[src/rtl/rx_uart_fifo.sv]
// Asynchronous serial receiver with configurable framing and a receive FIFO.
// Each queued word carries its own framing and parity error flags.
module rx_uart_fifo #(
    parameter int DATA_BITS  = 8,
    parameter int PARITY_EN  = 0,
    parameter int PARITY_ODD = 0,
    parameter int STOP_BITS  = 1,
    parameter int FIFO_DEPTH = 16
) (
    input  logic                            clk,
    input  logic                            rst_n,
    input  logic [15:0]                     baud_div,
    input  logic                            rx_pin,
    input  logic                            rx_read,
    input  logic                            err_clr,
    output logic                            rx_done,
    output logic [DATA_BITS-1:0]            rx_byte,
    output logic                            rx_frame_err,
    output logic                            rx_parity_err,
    output logic [$clog2(FIFO_DEPTH):0]     rx_count,
    output logic                            rx_overrun
);

    localparam int AW = $clog2(FIFO_DEPTH);
    localparam int CW = AW + 1;
    localparam int WW = DATA_BITS + 2;

    localparam logic [CW-1:0] DEPTH_C   = CW'(FIFO_DEPTH);
    localparam logic [3:0]    LAST_DATA = 4'(DATA_BITS - 1);
    localparam logic [3:0]    LAST_STOP = 4'(STOP_BITS - 1);
    localparam logic          ODD       = (PARITY_ODD != 0);

    localparam logic [2:0] S_IDLE  = 3'd0;
    localparam logic [2:0] S_START = 3'd1;
    localparam logic [2:0] S_DATA  = 3'd2;
    localparam logic [2:0] S_PAR   = 3'd3;
    localparam logic [2:0] S_STOP  = 3'd4;
    localparam logic [2:0] S_WAITH = 3'd5;

    logic                 sync1_q, rxs_q, rxs_prev_q;
    logic [2:0]           state_q, state_d;
    logic [15:0]          div_q, div_d;
    logic [15:0]          cnt_q, cnt_d;
    logic [3:0]           bit_q, bit_d;
    logic [DATA_BITS-1:0] sh_q, sh_d;
    logic                 perr_q, perr_d;
    logic                 ferr_q, ferr_d;
    logic                 fe;
    logic                 push;
    logic                 fall;
    logic                 expire;

    logic [WW-1:0]        mem_q [FIFO_DEPTH];
    logic [AW-1:0]        wr_ptr_q, rd_ptr_q;
    logic [CW-1:0]        count_q;
    logic                 ovr_q;
    logic                 pop, push_ok, ovr_set;
    logic [WW-1:0]        head;

    assign fall   = rxs_prev_q & ~rxs_q;
    assign expire = (cnt_q == 16'd1);

    // Two-flop synchroniser plus a delayed copy for edge detection
    always_ff @(posedge clk or negedge rst_n) begin
        if (!rst_n) begin
            sync1_q    <= 1'b1;
            rxs_q      <= 1'b1;
            rxs_prev_q <= 1'b1;
        end else begin
            sync1_q    <= rx_pin;
            rxs_q      <= sync1_q;
            rxs_prev_q <= rxs_q;
        end
    end

    // Receive FSM next-state: bit timing, shifting and flag accumulation
    always_comb begin
        state_d = state_q;
        div_d   = div_q;
        cnt_d   = (cnt_q != 16'd0) ? cnt_q - 16'd1 : 16'd0;
        bit_d   = bit_q;
        sh_d    = sh_q;
        perr_d  = perr_q;
        ferr_d  = ferr_q;
        fe      = ferr_q;
        push    = 1'b0;
        unique case (state_q)
            S_IDLE: begin
                if (fall) begin
                    div_d   = baud_div;
                    cnt_d   = baud_div >> 1;
                    state_d = S_START;
                end
            end
            S_START: begin
                if (expire) begin
                    if (rxs_q) begin
                        state_d = S_IDLE;
                    end else begin
                        cnt_d   = div_q;
                        bit_d   = 4'd0;
                        perr_d  = 1'b0;
                        ferr_d  = 1'b0;
                        state_d = S_DATA;
                    end
                end
            end
            S_DATA: begin
                if (expire) begin
                    sh_d  = {rxs_q, sh_q[DATA_BITS-1:1]};
                    cnt_d = div_q;
                    if (bit_q == LAST_DATA) begin
                        bit_d   = 4'd0;
                        state_d = (PARITY_EN != 0) ? S_PAR : S_STOP;
                    end else begin
                        bit_d = bit_q + 4'd1;
                    end
                end
            end
            S_PAR: begin
                if (expire) begin
                    perr_d  = ((^sh_q) ^ rxs_q) != ODD;
                    cnt_d   = div_q;
                    bit_d   = 4'd0;
                    state_d = S_STOP;
                end
            end
            S_STOP: begin
                if (expire) begin
                    fe     = ferr_q | ~rxs_q;
                    ferr_d = fe;
                    if (bit_q == LAST_STOP) begin
                        push    = 1'b1;
                        state_d = fe ? S_WAITH : S_IDLE;
                    end else begin
                        bit_d = bit_q + 4'd1;
                        cnt_d = div_q;
                    end
                end
            end
            S_WAITH: begin
                if (rxs_q) begin
                    state_d = S_IDLE;
                end
            end
            default: state_d = S_IDLE;
        endcase
    end

    // Receive FSM state registers
    always_ff @(posedge clk or negedge rst_n) begin
        if (!rst_n) begin
            state_q <= S_IDLE;
            div_q   <= 16'd0;
            cnt_q   <= 16'd0;
            bit_q   <= 4'd0;
            sh_q    <= '0;
            perr_q  <= 1'b0;
            ferr_q  <= 1'b0;
        end else begin
            state_q <= state_d;
            div_q   <= div_d;
            cnt_q   <= cnt_d;
            bit_q   <= bit_d;
            sh_q    <= sh_d;
            perr_q  <= perr_d;
            ferr_q  <= ferr_d;
        end
    end

    assign pop     = rx_read & (count_q != '0);
    assign push_ok = push & ((count_q < DEPTH_C) | pop);
    assign ovr_set = push & ~push_ok;

    // FIFO storage; contents are only visible while the count covers them
    always_ff @(posedge clk) begin
        if (push_ok) begin
            mem_q[wr_ptr_q] <= {fe, perr_q, sh_q};
        end
    end

    // FIFO pointers, occupancy and sticky overrun flag
    always_ff @(posedge clk or negedge rst_n) begin
        if (!rst_n) begin
            wr_ptr_q <= '0;
            rd_ptr_q <= '0;
            count_q  <= '0;
            ovr_q    <= 1'b0;
        end else begin
            if (push_ok) begin
                wr_ptr_q <= wr_ptr_q + AW'(1);
            end
            if (pop) begin
                rd_ptr_q <= rd_ptr_q + AW'(1);
            end
            unique case ({push_ok, pop})
                2'b10:   count_q <= count_q + CW'(1);
                2'b01:   count_q <= count_q - CW'(1);
                default: count_q <= count_q;
            endcase
            if (ovr_set) begin
                ovr_q <= 1'b1;
            end else if (err_clr) begin
                ovr_q <= 1'b0;
            end
        end
    end

    assign head          = rx_done ? mem_q[rd_ptr_q] : '0;
    assign rx_done       = (count_q != '0);
    assign rx_byte       = head[DATA_BITS-1:0];
    assign rx_parity_err = head[DATA_BITS];
    assign rx_frame_err  = head[DATA_BITS+1];
    assign rx_count      = count_q;
    assign rx_overrun    = ovr_q;

endmodule

[config.mk]
export PLATFORM = asap7
export DESIGN_NAME = rx_uart_fifo
export DESIGN_NICKNAME = d
export VERILOG_FILES = /design/src/rtl/rx_uart_fifo.sv
export SDC_FILE = /design/constraint.sdc
export NUM_CORES = 1
export LEC_CHECK = 0
export BUFFER_PORTS_ARGS = -buffer_cell BUFx2_ASAP7_75t_R
export CAP_MARGIN = 10
export CORE_ASPECT_RATIO = 1.5
export CORE_MARGIN = 1
export CORE_UTILIZATION = 31
export CORNER = BC
export DETAILED_ROUTE_END_ITERATION = 6
export PLACE_DENSITY = 0.57
export SYNTH_ARGS = -nofsm -noshare
export SYNTH_HDL_FRONTEND = slang
export SYNTH_SLANG_ARGS = --single-unit
[constraint.sdc]
# times in ps, capacitances in fF
create_clock -name clk -period 850 [get_ports clk]
set_clock_uncertainty 10 [all_clocks]
set_input_delay 170 -clock clk [delete_from_list [all_inputs] [get_ports clk]]
set_output_delay 170 -clock clk [all_outputs]
set_load 0.5 [all_outputs]
Word level (Yosys, flattened, before mapping)
Memory sizes are Yosys's and may differ from the RTL's.
Index checks and enable logic that the tools add are counted.
Storage, ports and cells
  register bits: 66
  RAM bits: 160
  input bits: 21
  output and inout bits: 17
  logic and storage cells: 110
  memories: 1
Operators by class
  add/subtract/negate cells: 6
  $lt $le $gt $ge: 1
  equality and inequality tests: 19
  multiplexer cells: 43
  bitwise operators: 9
  reductions and logical operators: 17
Memories
  mem_q: words 16, width 10, read ports 1, clocked after memory_dff 0, write ports 1, line 53  | logic [WW-1:0] mem_q [FIFO_DEPTH];
Operators by type and width (number)
  2-to-1 mux 16 bit: 7
  one-hot mux 16 bit (4 select lines): 1
  2-to-1 mux 4 bit: 7
  2-to-1 mux 3 bit: 9
  inequality test 2 bit (second input constant): 10
  one-hot mux 3 bit (6 select lines): 1
  equality test 16 x 1 -> 1 bit (second input constant): 1
  one-hot mux 4 bit (4 select lines): 1
  nonzero test 16 bit: 1
  subtractor 16 x 1 -> 16 bit (second input constant): 1
  adder 4 x 1 -> 4 bit (second input constant): 3
  2-to-1 mux 1 bit: 12
  2-to-1 mux 10 bit: 1
  one-hot mux 5 bit (2 select lines): 1
  AND reduction 8 bit: 1
  nonzero test 2 bit: 4
  parity 8 bit: 1
  AND reduction 7 bit: 1
  equality test 3 x 2 -> 1 bit (second input constant): 2
  equality test 3 bit (second input constant): 2
  adder 5 x 1 -> 5 bit (second input constant): 1
  < comparator 5 bit (second input constant): 1
  nonzero test 5 bit: 1
  subtractor 5 x 1 -> 5 bit (second input constant): 1
  other kinds (17): 24

Logic depth before layout (Yosys ltp)
Gate-level depths: netlist of the first run.
  depth after elaboration: 8
  gate-level depth with buffers: 12
  mapped depth without buffers: 11

Least setup slack after synthesis of the first run
OpenSTA, ideal clock, no wires.
  path kind: input port to flip-flop
  start point: input port rx_read
  end point: register count_q[3], in the netlist rx_count[3]
  library setup time: 14.7 ps
  data arrival time: 348.4 ps
  required time: 825.3 ps
  setup slack: 476.9 ps
  stages: 9
  path buffers: 0
  cells stage by stage: NAND2x1 -> NOR2x1 -> FAx1 -> INVx1 -> FAx1 -> INVx1 -> AND3x1 -> AO21x1 -> XNOR2x2
On the way
  cells in the longest elaborated chain, start to end: 5
  elaborated cells between the ends (all ways): 7
  classes of those cells: eq/ne (2); mux (1); bitwise (3); reduce/logical (1)
RTL lines
  from (decl): line 14  | input logic rx_read,
  bitwise AND 1 bit *: line 171  | assign pop = rx_read & (count_q != '0);
  OR 1 bit: line 172  | assign push_ok = push & ((count_q < DEPTH_C) | pop);
  bitwise AND 1 bit: line 172
  equality test 2 x 1 -> 1 bit / equality test 2 bit (equally long branches): line 196  | unique case ({push_ok, pop})
  one-hot mux 5 bit (2 select lines) / nonzero test 2 bit (equally long branches)
  to (signal assigned): line 197  | 2'b10: count_q <= count_q + CW'(1);
  to (signal assigned): line 198  | 2'b01: count_q <= count_q - CW'(1);
  to (signal assigned): line 199  | default: count_q <= count_q;
  to (decl): line 55  | logic [CW-1:0] count_q;
Every way passes the cells marked *; elsewhere a longest branch is shown, timed or not.
A chain may end at the register's enable or synchronous reset.

Final worst setup path of the first run
  start point: register rd_ptr_q[1]
  end point: output port rx_byte[6]
On the way
  cells in the longest elaborated chain, start to end: 2
RTL lines
  from (decl): line 54  | logic [AW-1:0] wr_ptr_q, rd_ptr_q;
  from (signal assigned): line 194  | rd_ptr_q <= rd_ptr_q + AW'(1);
  memory (16 x 10 bit)
  2-to-1 mux 10 bit: line 209  | assign head = rx_done ? mem_q[rd_ptr_q] : '0;
  to (decl): line 17  | output logic [DATA_BITS-1:0] rx_byte,
Every way passes these cells.

==> results of run 1 <==
## cell usage in the layout, fill, tap and decap left out, drive strengths merged, types with 18 or more instances in the layout
cell and n:
BUF 64, AO21 46, AND3 56, TIEHI 66, AND4 18, AOI21 107
NOR2 28, NAND2 159, DFFHQN 160, OA211 84, INV 126, DFFASRHQN 66
AND2 97, XNOR2 25, OR3 51, OA21 82
## worst max-delay path: cells and delay by family, from the launching register on
kind / cells / cell delay, ps
simple gates: 2 / 36
flops: 1 / 118
buf+inv: 2 / 122
compound gates: 2 / 85
## stage by stage
| step | util [%] | power [W] | instances | hold WS, ps |
|---|---|---|---|---|
| after detailed placement | 32.2 | 0.00102 | 1493 | 22.1 |
| after CTS | 33.3 | 0.00134 | 1517 | 22.1 |
| after global placement | 32.2 | 0.00102 | 1493 | 21.9 |
| after global routing | 33.3 | 0.00138 | 1517 | 22.7 |
| final | 33.3 | 0.00134 | 1517 | 21.4 |
| after floorplan | - | 0.000941 | 1340 | 20.8 |
## cell type report
class	count	area [um^2]	share of cell area [%]
well taps	210	6.12	3.40
clock inverters	2	0.394	0.219
inverters	125	5.50	3.05
tie cells	66	2.89	1.60
multi-input cells	824	84.7	47.0
repair buffers	42	3.19	1.77
clock buffers	22	5.58	3.10
flip-flops and latches	226	71.7	39.8
## registers in the layout, summed over array words and instances (netlist names)
register    count
cnt_q          16
rx_count        5
bit_q           4
ferr_q          1
wr_ptr_q        4
mem_q         160
state_q         3
rxs_q           1
sync1_q         1
rx_overrun      1
perr_q          1
rxs_prev_q      1
div_q          16
sh_q            8
rd_ptr_q        4
## cell families (layout without fill, tap and decap cells)
logic type / count (synthesis) / after routing
compound gates: 350 / 350
simple gates: 443 / 443
xor+xnor: 29 / 29
fa+ha+maj: 2 / 2
buf+inv: 224 / 191
flops: 226 / 226
other cells: 1 / 66
## power by group through the flow
| stage | combinational (W) | clock (W) | sequential (W) |
|---|---|---|---|
| 2_1_floorplan | 0.000466 | 0 | 0.000475 |
| 3_3_place_gp | 0.000499 | 0 | 0.000517 |
| 3_5_place_dp | 0.000501 | 0 | 0.000517 |
| 4_1_cts | 0.000502 | 0.000336 | 0.000506 |
| 5_1_grt | 0.000525 | 0.000348 | 0.000509 |
| 6_report | 0.000502 | 0.000332 | 0.000505 |
## routing by layer
| layer | track usage (%) | vias to the layer above | wire (um) | part of all wire, % |
|---|---|---|---|---|
| M2 | 14.9 | 6177 | 1440 | 41 |
| M7 | 0 | - | 0 | 0 |
| M3 | 14.2 | 407 | 1830 | 52 |
| M5 | 0.882 | 0 | 40 | 1.1 |
| M4 | 1.41 | 32 | 234 | 6.6 |
| M1 | - | 4246 | - | - |
| M6 | 0 | 0 | 0 | 0 |
## path summary, 6_finish.rpt
check                      cells after the start         from           to  slack, ps
min in group asynchronous                      1        rst_n     div_q[4]        109
max in group asynchronous                      2        rst_n      sync1_q        608
hold reg to reg                                1      sync1_q        rxs_q         21
setup reg to reg                              11  rx_count[4]  rx_count[3]        461
setup / recovery                               6  rd_ptr_q[1]   rx_byte[6]        230
hold / removal                                 1      sync1_q        rxs_q         21
==> impl_metrics.py, run 1 <==
metrics = {
    "synthesis": {
        "ys_top_cells_by_area": "DFFHQNx1, DFFASRHQNx1, NAND2x1, AOI21x1, OA211x2",
        "synth_ff_type": "DFFHQNx1",
        "ys_warn_count": 1,
        "async_flop_share_pct": 29.2,
        "synth_top_area_share_pct": 27.5,
        "synth.most_common_cell": "DFFHQNx1",
        "ys_types": 35,
        "synth-compound-area-share_pct": 23.0,
        "yosysTopAreaCell": "DFFHQNx1",
        "synthSimpleGateAreaFrac_pct": 23.9,
        "synth-seq-cells": 226,
        "ys_seq_area_share_pct": 42.2,
        "syn_area_um2": 170,
        "synth_comb_area_leader": "simple AND/OR/NAND/NOR gates",
        "synth_common_cells": "DFFHQNx1, NAND2x1, INVx1",
        "syn_inst": 1275,
        "synth-adder-area-share_pct": 0.240,
        "avgSynthCellArea_um2": 0.133,
        "yosys.area_share.xor_xnor_pct": 2.74,
    },
    "global_routing": {
        "grt_pass1_vias": 9832,
        "grt_usage_pct": 6.51,
        "grt_pass1_wl_um": 5420,
        "gr-total-overflow": 0,
        "grt_max_degree": 57,
    },
    "cts": {
        "cts_tree": "built",
        "ctsHtreeMaxLevel": 1,
        "clkTransAtPathRegs_ps": 15,
        "cts.sinks": 226,
        "insertion_delay_ps": 66,
        "clockBufferDepth": 3,
        "clockRootBuffer": "BUFx8",
        "cts_hold_buf": 0,
        "cts_setup_buffers": 0,
        "cts_resized": 0,
        "numCtsBuffers": 14,
    },
    "power": {
        "p_leak_nw": 111,
        "internal_power_w": 0.000890,
        "clockPowerShare_pct": 24.8,
        "pwr-share-comb_pct": 37.5,
        "max-vdd-ir-drop_mv": 1.97,
        "p_per_area_mw_per_mm2": 7440,
        "switching_power_w": 0.000449,
        "pwr-share-seq_pct": 37.7,
        "p_sw_share_pct": 33.5,
    },
    "routing": {
        "dr.pass1.iters": 4,
        "dr.first_iter.drc_count": 219,
        "routedWlPerCell_um": 2.34,
        "wl_um": 3540,
        "drc": 0,
        "ant_nets": 0,
        "vias": 10900,
        "avgViaCountPerCell": 7.16,
    },
    "timing": {
        "fin_tns_setup_ps": 0,
        "fmax_ghz": 1.61,
        "rsz0062_at_grt": "false",
        "max_slew_margin_pct": 36.0,
        "worst_slew_pin_slew_ps": 205,
        "setup_viol": 0,
        "slew_viol_final": 0,
        "hold_viol": 0,
        "period_share_pct": 72.9,
        "setup_ws_ps": 230,
        "fin_crit_ps": 620,
    },
    "worst_setup_path": {
        "critPathLaunchType": "flop",
        "crit_chain": "INVx1, OA211x2, OR3x1, AND3x1, OA21x2, BUFx2",
        "crit_fanout": 43,
        "crit_arrival_ps": 440,
        "cp.required_ps": 670,
        "slowest_delay_ps": 118,
        "critical_path_class": "reg2out",
        "endpoint_kind": "primary output",
        "crit_slowest_cell": "DFFASRHQNx1",
    },
    "placed_design": {
        "portBuffers": 37,
        "gp_congestion": 0.543,
        "dpl-instance-area_um2": 174,
        "dp_hpwl_um": 2470,
        "dp_slack_ps": 307,
    },
    "min_path": {
        "hold_class": "reg2reg",
    },
    "floorplan": {
        "die_w_um": 21.1,
        "die_h_um": 30.7,
        "io_pins": 38,
        "die-area_um2": 647,
        "coreArea_um2": 540,
        "start_util_pct": 31.4,
        "fp-row-count": 105,
    },
    "layout": {
        "final_area_um2": 180,
        "drive_gt1_share_pct": 28.5,
        "fillCellCount": 2474,
        "diodes": 0,
        "fin_nets": 1322,
        "syn2layout_area_growth_pct": 6.02,
    },
    "flow_run": {
        "maxCapViolations": 0,
    },
    "status": {
        "run_status": "finished, final reports clean",
    },
}
Note: power is estimated with default switching activity, not from simulation.
==> run 2, diff against run 1 <==
==> constraint.sdc (replaced) <==
# times in ps, capacitances in fF
create_clock -name clk -period 630 [get_ports clk]
set_clock_uncertainty 10 [all_clocks]
set_input_delay 126 -clock clk [delete_from_list [all_inputs] [get_ports clk]]
set_output_delay 126 -clock clk [all_outputs]
set_load 0.5 [all_outputs]
==> run 2 against run 1 <==
- die area stayed put
- non-clock buffer count up 2
- flip-flop and latch count did not move
- register-to-register slack worse by 210 ps
- sequential share of layout area is essentially flat
==> impl_metrics.py, run 2 (synthesized netlist as in run 1, its figures left out) <==
metrics = {
    "layout": {
        "fin_nets": 1324,
        "fillCellCount": 2544,
        "layout_common_cells": "DFFHQNx1, NAND2x1, INVx1",
        "diodes": 0,
        "reg_top3": "mem_q (160), cnt_q (16), div_q (16)",
        "largest_reg_flops": 160,
        "top_register": "mem_q",
        "drive_gt1_share_pct": 28.5,
        "multi_input_area_um2": 84.7,
        "layout_commonest_cell": "DFFHQNx1",
        "syn2layout_area_growth_pct": 6.05,
        "register_area_um2": 71.7,
    },
    "cts": {
        "cts_setup_buffers": 0,
        "cts_hold_buf": 0,
        "cts.sinks": 226,
        "ctsHtreeMaxLevel": 1,
        "clockRootBuffer": "BUFx8",
        "clockBufferDepth": 3,
        "cts_tree": "built",
        "insertion_delay_ps": 64,
        "cts_resized": 0,
        "clkTransAtPathRegs_ps": 15,
        "numCtsBuffers": 14,
    },
    "routing": {
        "wl_m2_um": 1440,
        "vias": 10800,
        "wl_um": 3560,
        "dr_wl_m3_um": 1870,
        "avgViaCountPerCell": 7.14,
        "ant_nets": 0,
        "routedWlPerCell_um": 2.35,
        "dr.pass1.iters": 2,
        "dr.first_iter.drc_count": 161,
        "wl_m4_um": 200,
        "drc": 0,
    },
    "worst_setup_path": {
        "r2r_cells": 11,
        "critPathLaunchType": "flop",
        "slowest_delay_ps": 97,
        "crit_slowest_cell": "DFFASRHQNx1",
        "endpoint_kind": "primary output",
        "reg2reg_setup_slack_ps": 249,
        "worst_r2r_endpoint": "rx_count[3]",
        "cp_num_buf_inv": 2,
        "critical_path_class": "reg2out",
        "crit_fanout": 22,
        "cp.required_ps": 494,
        "reg2reg_from": "rx_count[2]",
        "crit_chain": "INVx1, OR3x1, AND3x1, OA21x2, BUFx2",
        "critPathTopFamily": "flip-flops",
        "crit_arrival_ps": 327,
    },
    "global_routing": {
        "grt_pass1_vias": 9874,
        "gr-total-overflow": 0,
        "grt_max_degree": 113,
        "grt_pass1_wl_um": 5480,
        "grt_usage_pct": 6.59,
    },
    "timing": {
        "slew_viol_final": 0,
        "period_share_pct": 73.4,
        "setup_viol": 0,
        "fmax_ghz": 2.16,
        "hold_viol": 0,
        "rsz0062_at_grt": "false",
        "max_slew_margin_pct": 41.3,
        "fin_crit_ps": 463,
        "hold_ws_ps": 21.4,
        "worst_slew_pin_slew_ps": 188,
        "fin_tns_setup_ps": 0,
    },
    "power": {
        "max-vdd-ir-drop_mv": 3.72,
        "p_per_area_mw_per_mm2": 9900,
        "p_leak_nw": 111,
        "internal_power_w": 0.00118,
        "pwr-share-comb_pct": 39.2,
        "pwr-share-seq_pct": 36.7,
        "switching_power_w": 0.000608,
        "clockPowerShare_pct": 24.1,
        "p_sw_share_pct": 34.1,
    },
    "floorplan": {
        "die-area_um2": 647,
        "die_h_um": 30.7,
        "io_pins": 38,
        "fp-row-count": 105,
        "die_w_um": 21.1,
        "coreArea_um2": 540,
        "start_util_pct": 31.4,
    },
    "status": {
        "run_status": "finished, final reports clean",
    },
    "min_path": {
        "holdPathStages": 1,
        "worstHoldStart": "sync1_q",
        "hold_class": "reg2reg",
        "min_to": "rxs_q",
    },
    "flow_run": {
        "maxCapViolations": 0,
    },
    "placed_design": {
        "portBuffers": 37,
        "gp_congestion": 0.546,
        "dp_hpwl_um": 2450,
    },
}
run 2: cell types whose count changed in the layout (fill, tap and decap cells not counted):
| cell | previous run | this run |
|---|---|---|
| CKINVDCx5p33 | 0 | 1 |
| BUFx4f | 3 | 1 |
| CKINVDCx6p67 | 0 | 1 |
| BUFx12 | 1 | 2 |
| BUFx3 | 4 | 6 |
| INVx4 | 0 | 1 |
| BUFx24 | 1 | 0 |
| CKINVDCx8 | 1 | 0 |
| BUFx5 | 1 | 0 |
run 2: worst max-delay path by stage:
stage                start      endpoint  slack, ps  cells past startpoint
2_1_floorplan      rx_read   rx_count[3]        301                      9
4_1_cts        rd_ptr_q[2]  rx_frame_err        167                      5
5_1_grt        rd_ptr_q[2]  rx_frame_err        153                      5
3_3_place_gp   rd_ptr_q[2]    rx_byte[7]        241                      5
3_5_place_dp   rd_ptr_q[2]  rx_frame_err        237                      5
6_report       rd_ptr_q[2]    rx_byte[3]        167                      5
run 2: final cells by class:
cell class,instances,share of cell area (%)
Tie cell,66,1.60
Multi-Input combinational cell,824,47.0
Inverter,125,3.05
Clock buffer,19,2.79
Sequential cell,226,39.8
Clock inverter,4,0.461
Tap cell,210,3.40
Timing Repair Buffer,44,1.87
run 2: power groups by stage:
stage | registers [W] | clock network, W | logic (W)
finish | 0.000655 | 0.000430 | 0.000699
global route | 0.000659 | 0.000450 | 0.000733
CTS | 0.000656 | 0.000435 | 0.000702
detailed placement | 0.000671 | 0 | 0.000700
global placement | 0.000670 | 0 | 0.000700
floorplan | 0.000641 | 0 | 0.000629
run 2: stage by stage:
stage / instance area [um^2] / util, % / power (W) / cells / setup slack, ps
4_1_cts: 180 / 33.3 / 0.00179 / 1518 / 167
3_3_place_gp: 174 / 32.2 / 0.00137 / 1495 / 241
2_1_floorplan: 173 / - / 0.00127 / 1340 / 301
6_report: 180 / 33.3 / 0.00178 / 1518 / 167
3_5_place_dp: 174 / 32.2 / 0.00137 / 1495 / 237
5_1_grt: 180 / 33.3 / 0.00184 / 1518 / 153
run 2: worst register-to-register path: cells and delay by family (launching register included):
kind                     cells  stage delay (ps)
flip-flops                   1               48
AND/OR/NAND/NOR              4              167
XOR/XNOR                     1               21
buffers and inverters        3               47
AO/OA/AOI/OAI                1               17
adder cells (fa/ha/maj)      2               59
run 2: layer usage:
metal / up-vias / GRT usage (%) / part of all wire (%)
M1: 4249 / - / -
M2: 6192 / 14.9 / 40
M3: 373 / 14.6 / 52
M4: 29 / 1.04 / 5.6
M5: 0 / 1.10 / 1.5
M6: 0 / 0 / 0
M7: - / 0 / 0
==> run 3, diff against run 2 <==
--- a/config.mk
+++ b/config.mk
@@ -12,7 +12,7 @@
 export CORE_UTILIZATION = 31
 export CORNER = BC
 export DETAILED_ROUTE_END_ITERATION = 6
-export PLACE_DENSITY = 0.57
+export PLACE_DENSITY = 0.58
 export SYNTH_ARGS = -nofsm -noshare
 export SYNTH_HDL_FRONTEND = slang
 export SYNTH_SLANG_ARGS = --single-unit
==> constraint.sdc (replaced) <==
# times in ps, capacitances in fF
create_clock -name clk -period 390 [get_ports clk]
set_clock_uncertainty 10 [all_clocks]
set_input_delay 78 -clock clk [delete_from_list [all_inputs] [get_ports clk]]
set_output_delay 78 -clock clk [all_outputs]
set_load 0.5 [all_outputs]
==> run 3 against run 2 <==
- sequential share of layout area fell by 0.22 points
- critical path depth rose by 2
- hold slack got worse by 16 ps
- sequential power rose by 59%
- power rose by 61%
- routed wire length fell by 3.5%
- via count rose by 1.3%
- final cell count rose by 0.99%
- core utilization rose by 0.19 points
- combinational power rose by 66%
- die area did not move
==> impl_metrics.py, run 3 (synthesized netlist as in run 1, its figures left out) <==
metrics = {
    "timing": {
        "worst_slew_pin_slew_ps": 136,
        "period_share_pct": 97.2,
        "hold_viol": 0,
        "slew_viol_final": 0,
        "max_slew_margin_pct": 57.5,
        "fin_tns_setup_ps": 0,
        "fmax_ghz": 2.64,
        "fin_crit_ps": 379,
        "rsz0062_at_grt": "false",
        "setup_viol": 0,
        "setup_ws_ps": 10.9,
    },
    "floorplan": {
        "coreArea_um2": 540,
        "die_h_um": 30.7,
        "start_util_pct": 31.4,
        "fp-row-count": 105,
        "die-area_um2": 647,
        "io_pins": 38,
        "die_w_um": 21.1,
    },
    "power": {
        "max-vdd-ir-drop_mv": 4.65,
        "power.total_w": 0.00287,
        "p_leak_nw": 113,
        "p_per_area_mw_per_mm2": 15800,
    },
    "cts": {
        "clkTransAtPathRegs_ps": 15,
        "cts_tree": "built",
        "insertion_delay_ps": 64,
        "clockRootBuffer": "BUFx8",
        "ctsHtreeMaxLevel": 1,
        "cts_hold_buf": 0,
        "numCtsBuffers": 14,
        "cts.sinks": 226,
        "clockBufferDepth": 3,
    },
    "layout": {
        "diodes": 0,
        "largest_reg_flops": 160,
        "multi_input_area_um2": 84.7,
        "layout_common_cells": "DFFHQNx1, NAND2x1, INVx1",
        "reg_top3": "mem_q (160), cnt_q (16), div_q (16)",
        "layout_commonest_cell": "DFFHQNx1",
        "syn2layout_area_growth_pct": 6.65,
        "final_area_um2": 181,
        "drive_gt1_share_pct": 29.3,
        "register_area_um2": 71.7,
        "fin_nets": 1339,
        "fillCellCount": 2496,
        "post-route-util_pct": 33.5,
        "top_register": "mem_q",
    },
    "worst_setup_path": {
        "critPathTopFamily": "compound AO/OA/AOI/OAI gates",
        "crit_slowest_cell": "DFFASRHQNx1",
        "r2r_cells": 11,
        "cp.required_ps": 302,
        "critPathLaunchType": "flop",
        "reg2reg_setup_slack_ps": 59,
        "critical_path_class": "reg2out",
        "crit_chain": "BUFx6f, BUFx6f, OA211x2, OR3x1, AND3x1, OA21x2, BUFx2",
        "slowest_delay_ps": 44,
        "crit_arrival_ps": 291,
        "endpoint_kind": "primary output",
        "worst-path-stages": 7,
        "worst_r2r_endpoint": "rx_count[3]",
        "reg2reg_from": "bit_q[0]",
        "crit_fanout": 49,
        "cp_common_cell": "BUFx6f",
        "cp_num_buf_inv": 3,
    },
    "placed_design": {
        "dp_hpwl_um": 2330,
        "portBuffers": 37,
        "dpl-instance-area_um2": 176,
        "dp_slack_ps": 61.8,
        "gp_congestion": 0.549,
    },
    "global_routing": {
        "grt_max_degree": 64,
        "gr-total-overflow": 0,
        "grt_pass1_wl_um": 5390,
        "grt_usage_pct": 6.37,
        "grt_pass1_vias": 9842,
    },
    "routing": {
        "dr.pass1.iters": 4,
        "wl_um": 3440,
        "avgViaCountPerCell": 7.17,
        "routedWlPerCell_um": 2.24,
        "vias": 11000,
        "wl_m4_um": 242,
        "ant_nets": 0,
        "dr.first_iter.drc_count": 221,
        "dr_wl_m3_um": 1760,
        "drc": 0,
        "wl_m2_um": 1400,
    },
    "min_path": {
        "holdPathStages": 1,
        "worstHoldStart": "rx_pin",
        "min_to": "sync1_q",
        "hold_class": "in2reg",
    },
    "flow_run": {
        "maxCapViolations": 0,
    },
    "status": {
        "run_status": "finished, final reports clean",
    },
}
==> run 3: cell types whose count changed in the layout (fill, tap and decap cells not counted) <==
cell,before,now
INVx1,123,124
INVx5,0,2
BUFx3,6,18
BUFx6f,1,4
BUFx4f,1,0
BUFx12,2,1
INVx4,1,0
INVx3,1,3
BUFx2,38,37
CKINVDCx6p67,1,0
==> run 3: worst max path at each step <==
stage / startpoint / to / slack, ps
global placement: bit_q[0] / rx_count[3] / 63
CTS: rd_ptr_q[0] / rx_frame_err / 11
global route: rd_ptr_q[0] / rx_byte[6] / 9
finish: rd_ptr_q[0] / rx_byte[2] / 11
floorplan: rx_count[2] / rx_count[3] / 82
detailed placement: bit_q[0] / rx_count[3] / 62
==> run 3: what timing repair did <==
action,in CTS,in global routing
endpoints found under the setup margin,0,4
gates resized for setup,0,0
setup buffers,0,1
==> run 3: power breakdown <==
part	switching [W]	internal, W	leakage (nW)
sequential	0.0000942	0.000942	28.9
combinational	0.000565	0.000598	78.7
clock	0.000328	0.000343	5.02
total	0.000987	0.00188	113
==> run 3: final cells by class <==
cell class,count,share of cell area (%)
flip-flops and latches,226,39.6
repair buffers,59,2.68
well taps,210,3.38
clock inverters,7,0.435
multi-input cells,824,46.8
tie cells,66,1.59
clock buffers,16,2.54
inverters,125,3.03
==> run 3: through the flow <==
step	std cells	hold WS (ps)
floorplan	1340	20.8
global placement	1509	21.4
detailed placement	1509	21.2
CTS	1532	1.27
global route	1533	1.46
finish	1533	4.98
==> run 3: metal layers <==
layer / global-route usage (%) / share of wire [%] / vias to the layer above
M1: - / - / 4279
M2: 14.8 / 41 / 6262
M3: 13.8 / 51 / 424
M4: 1.20 / 7.0 / 24
M5: 0.913 / 1.1 / 0
M6: 0 / 0 / 0
M7: 0 / 0 / -
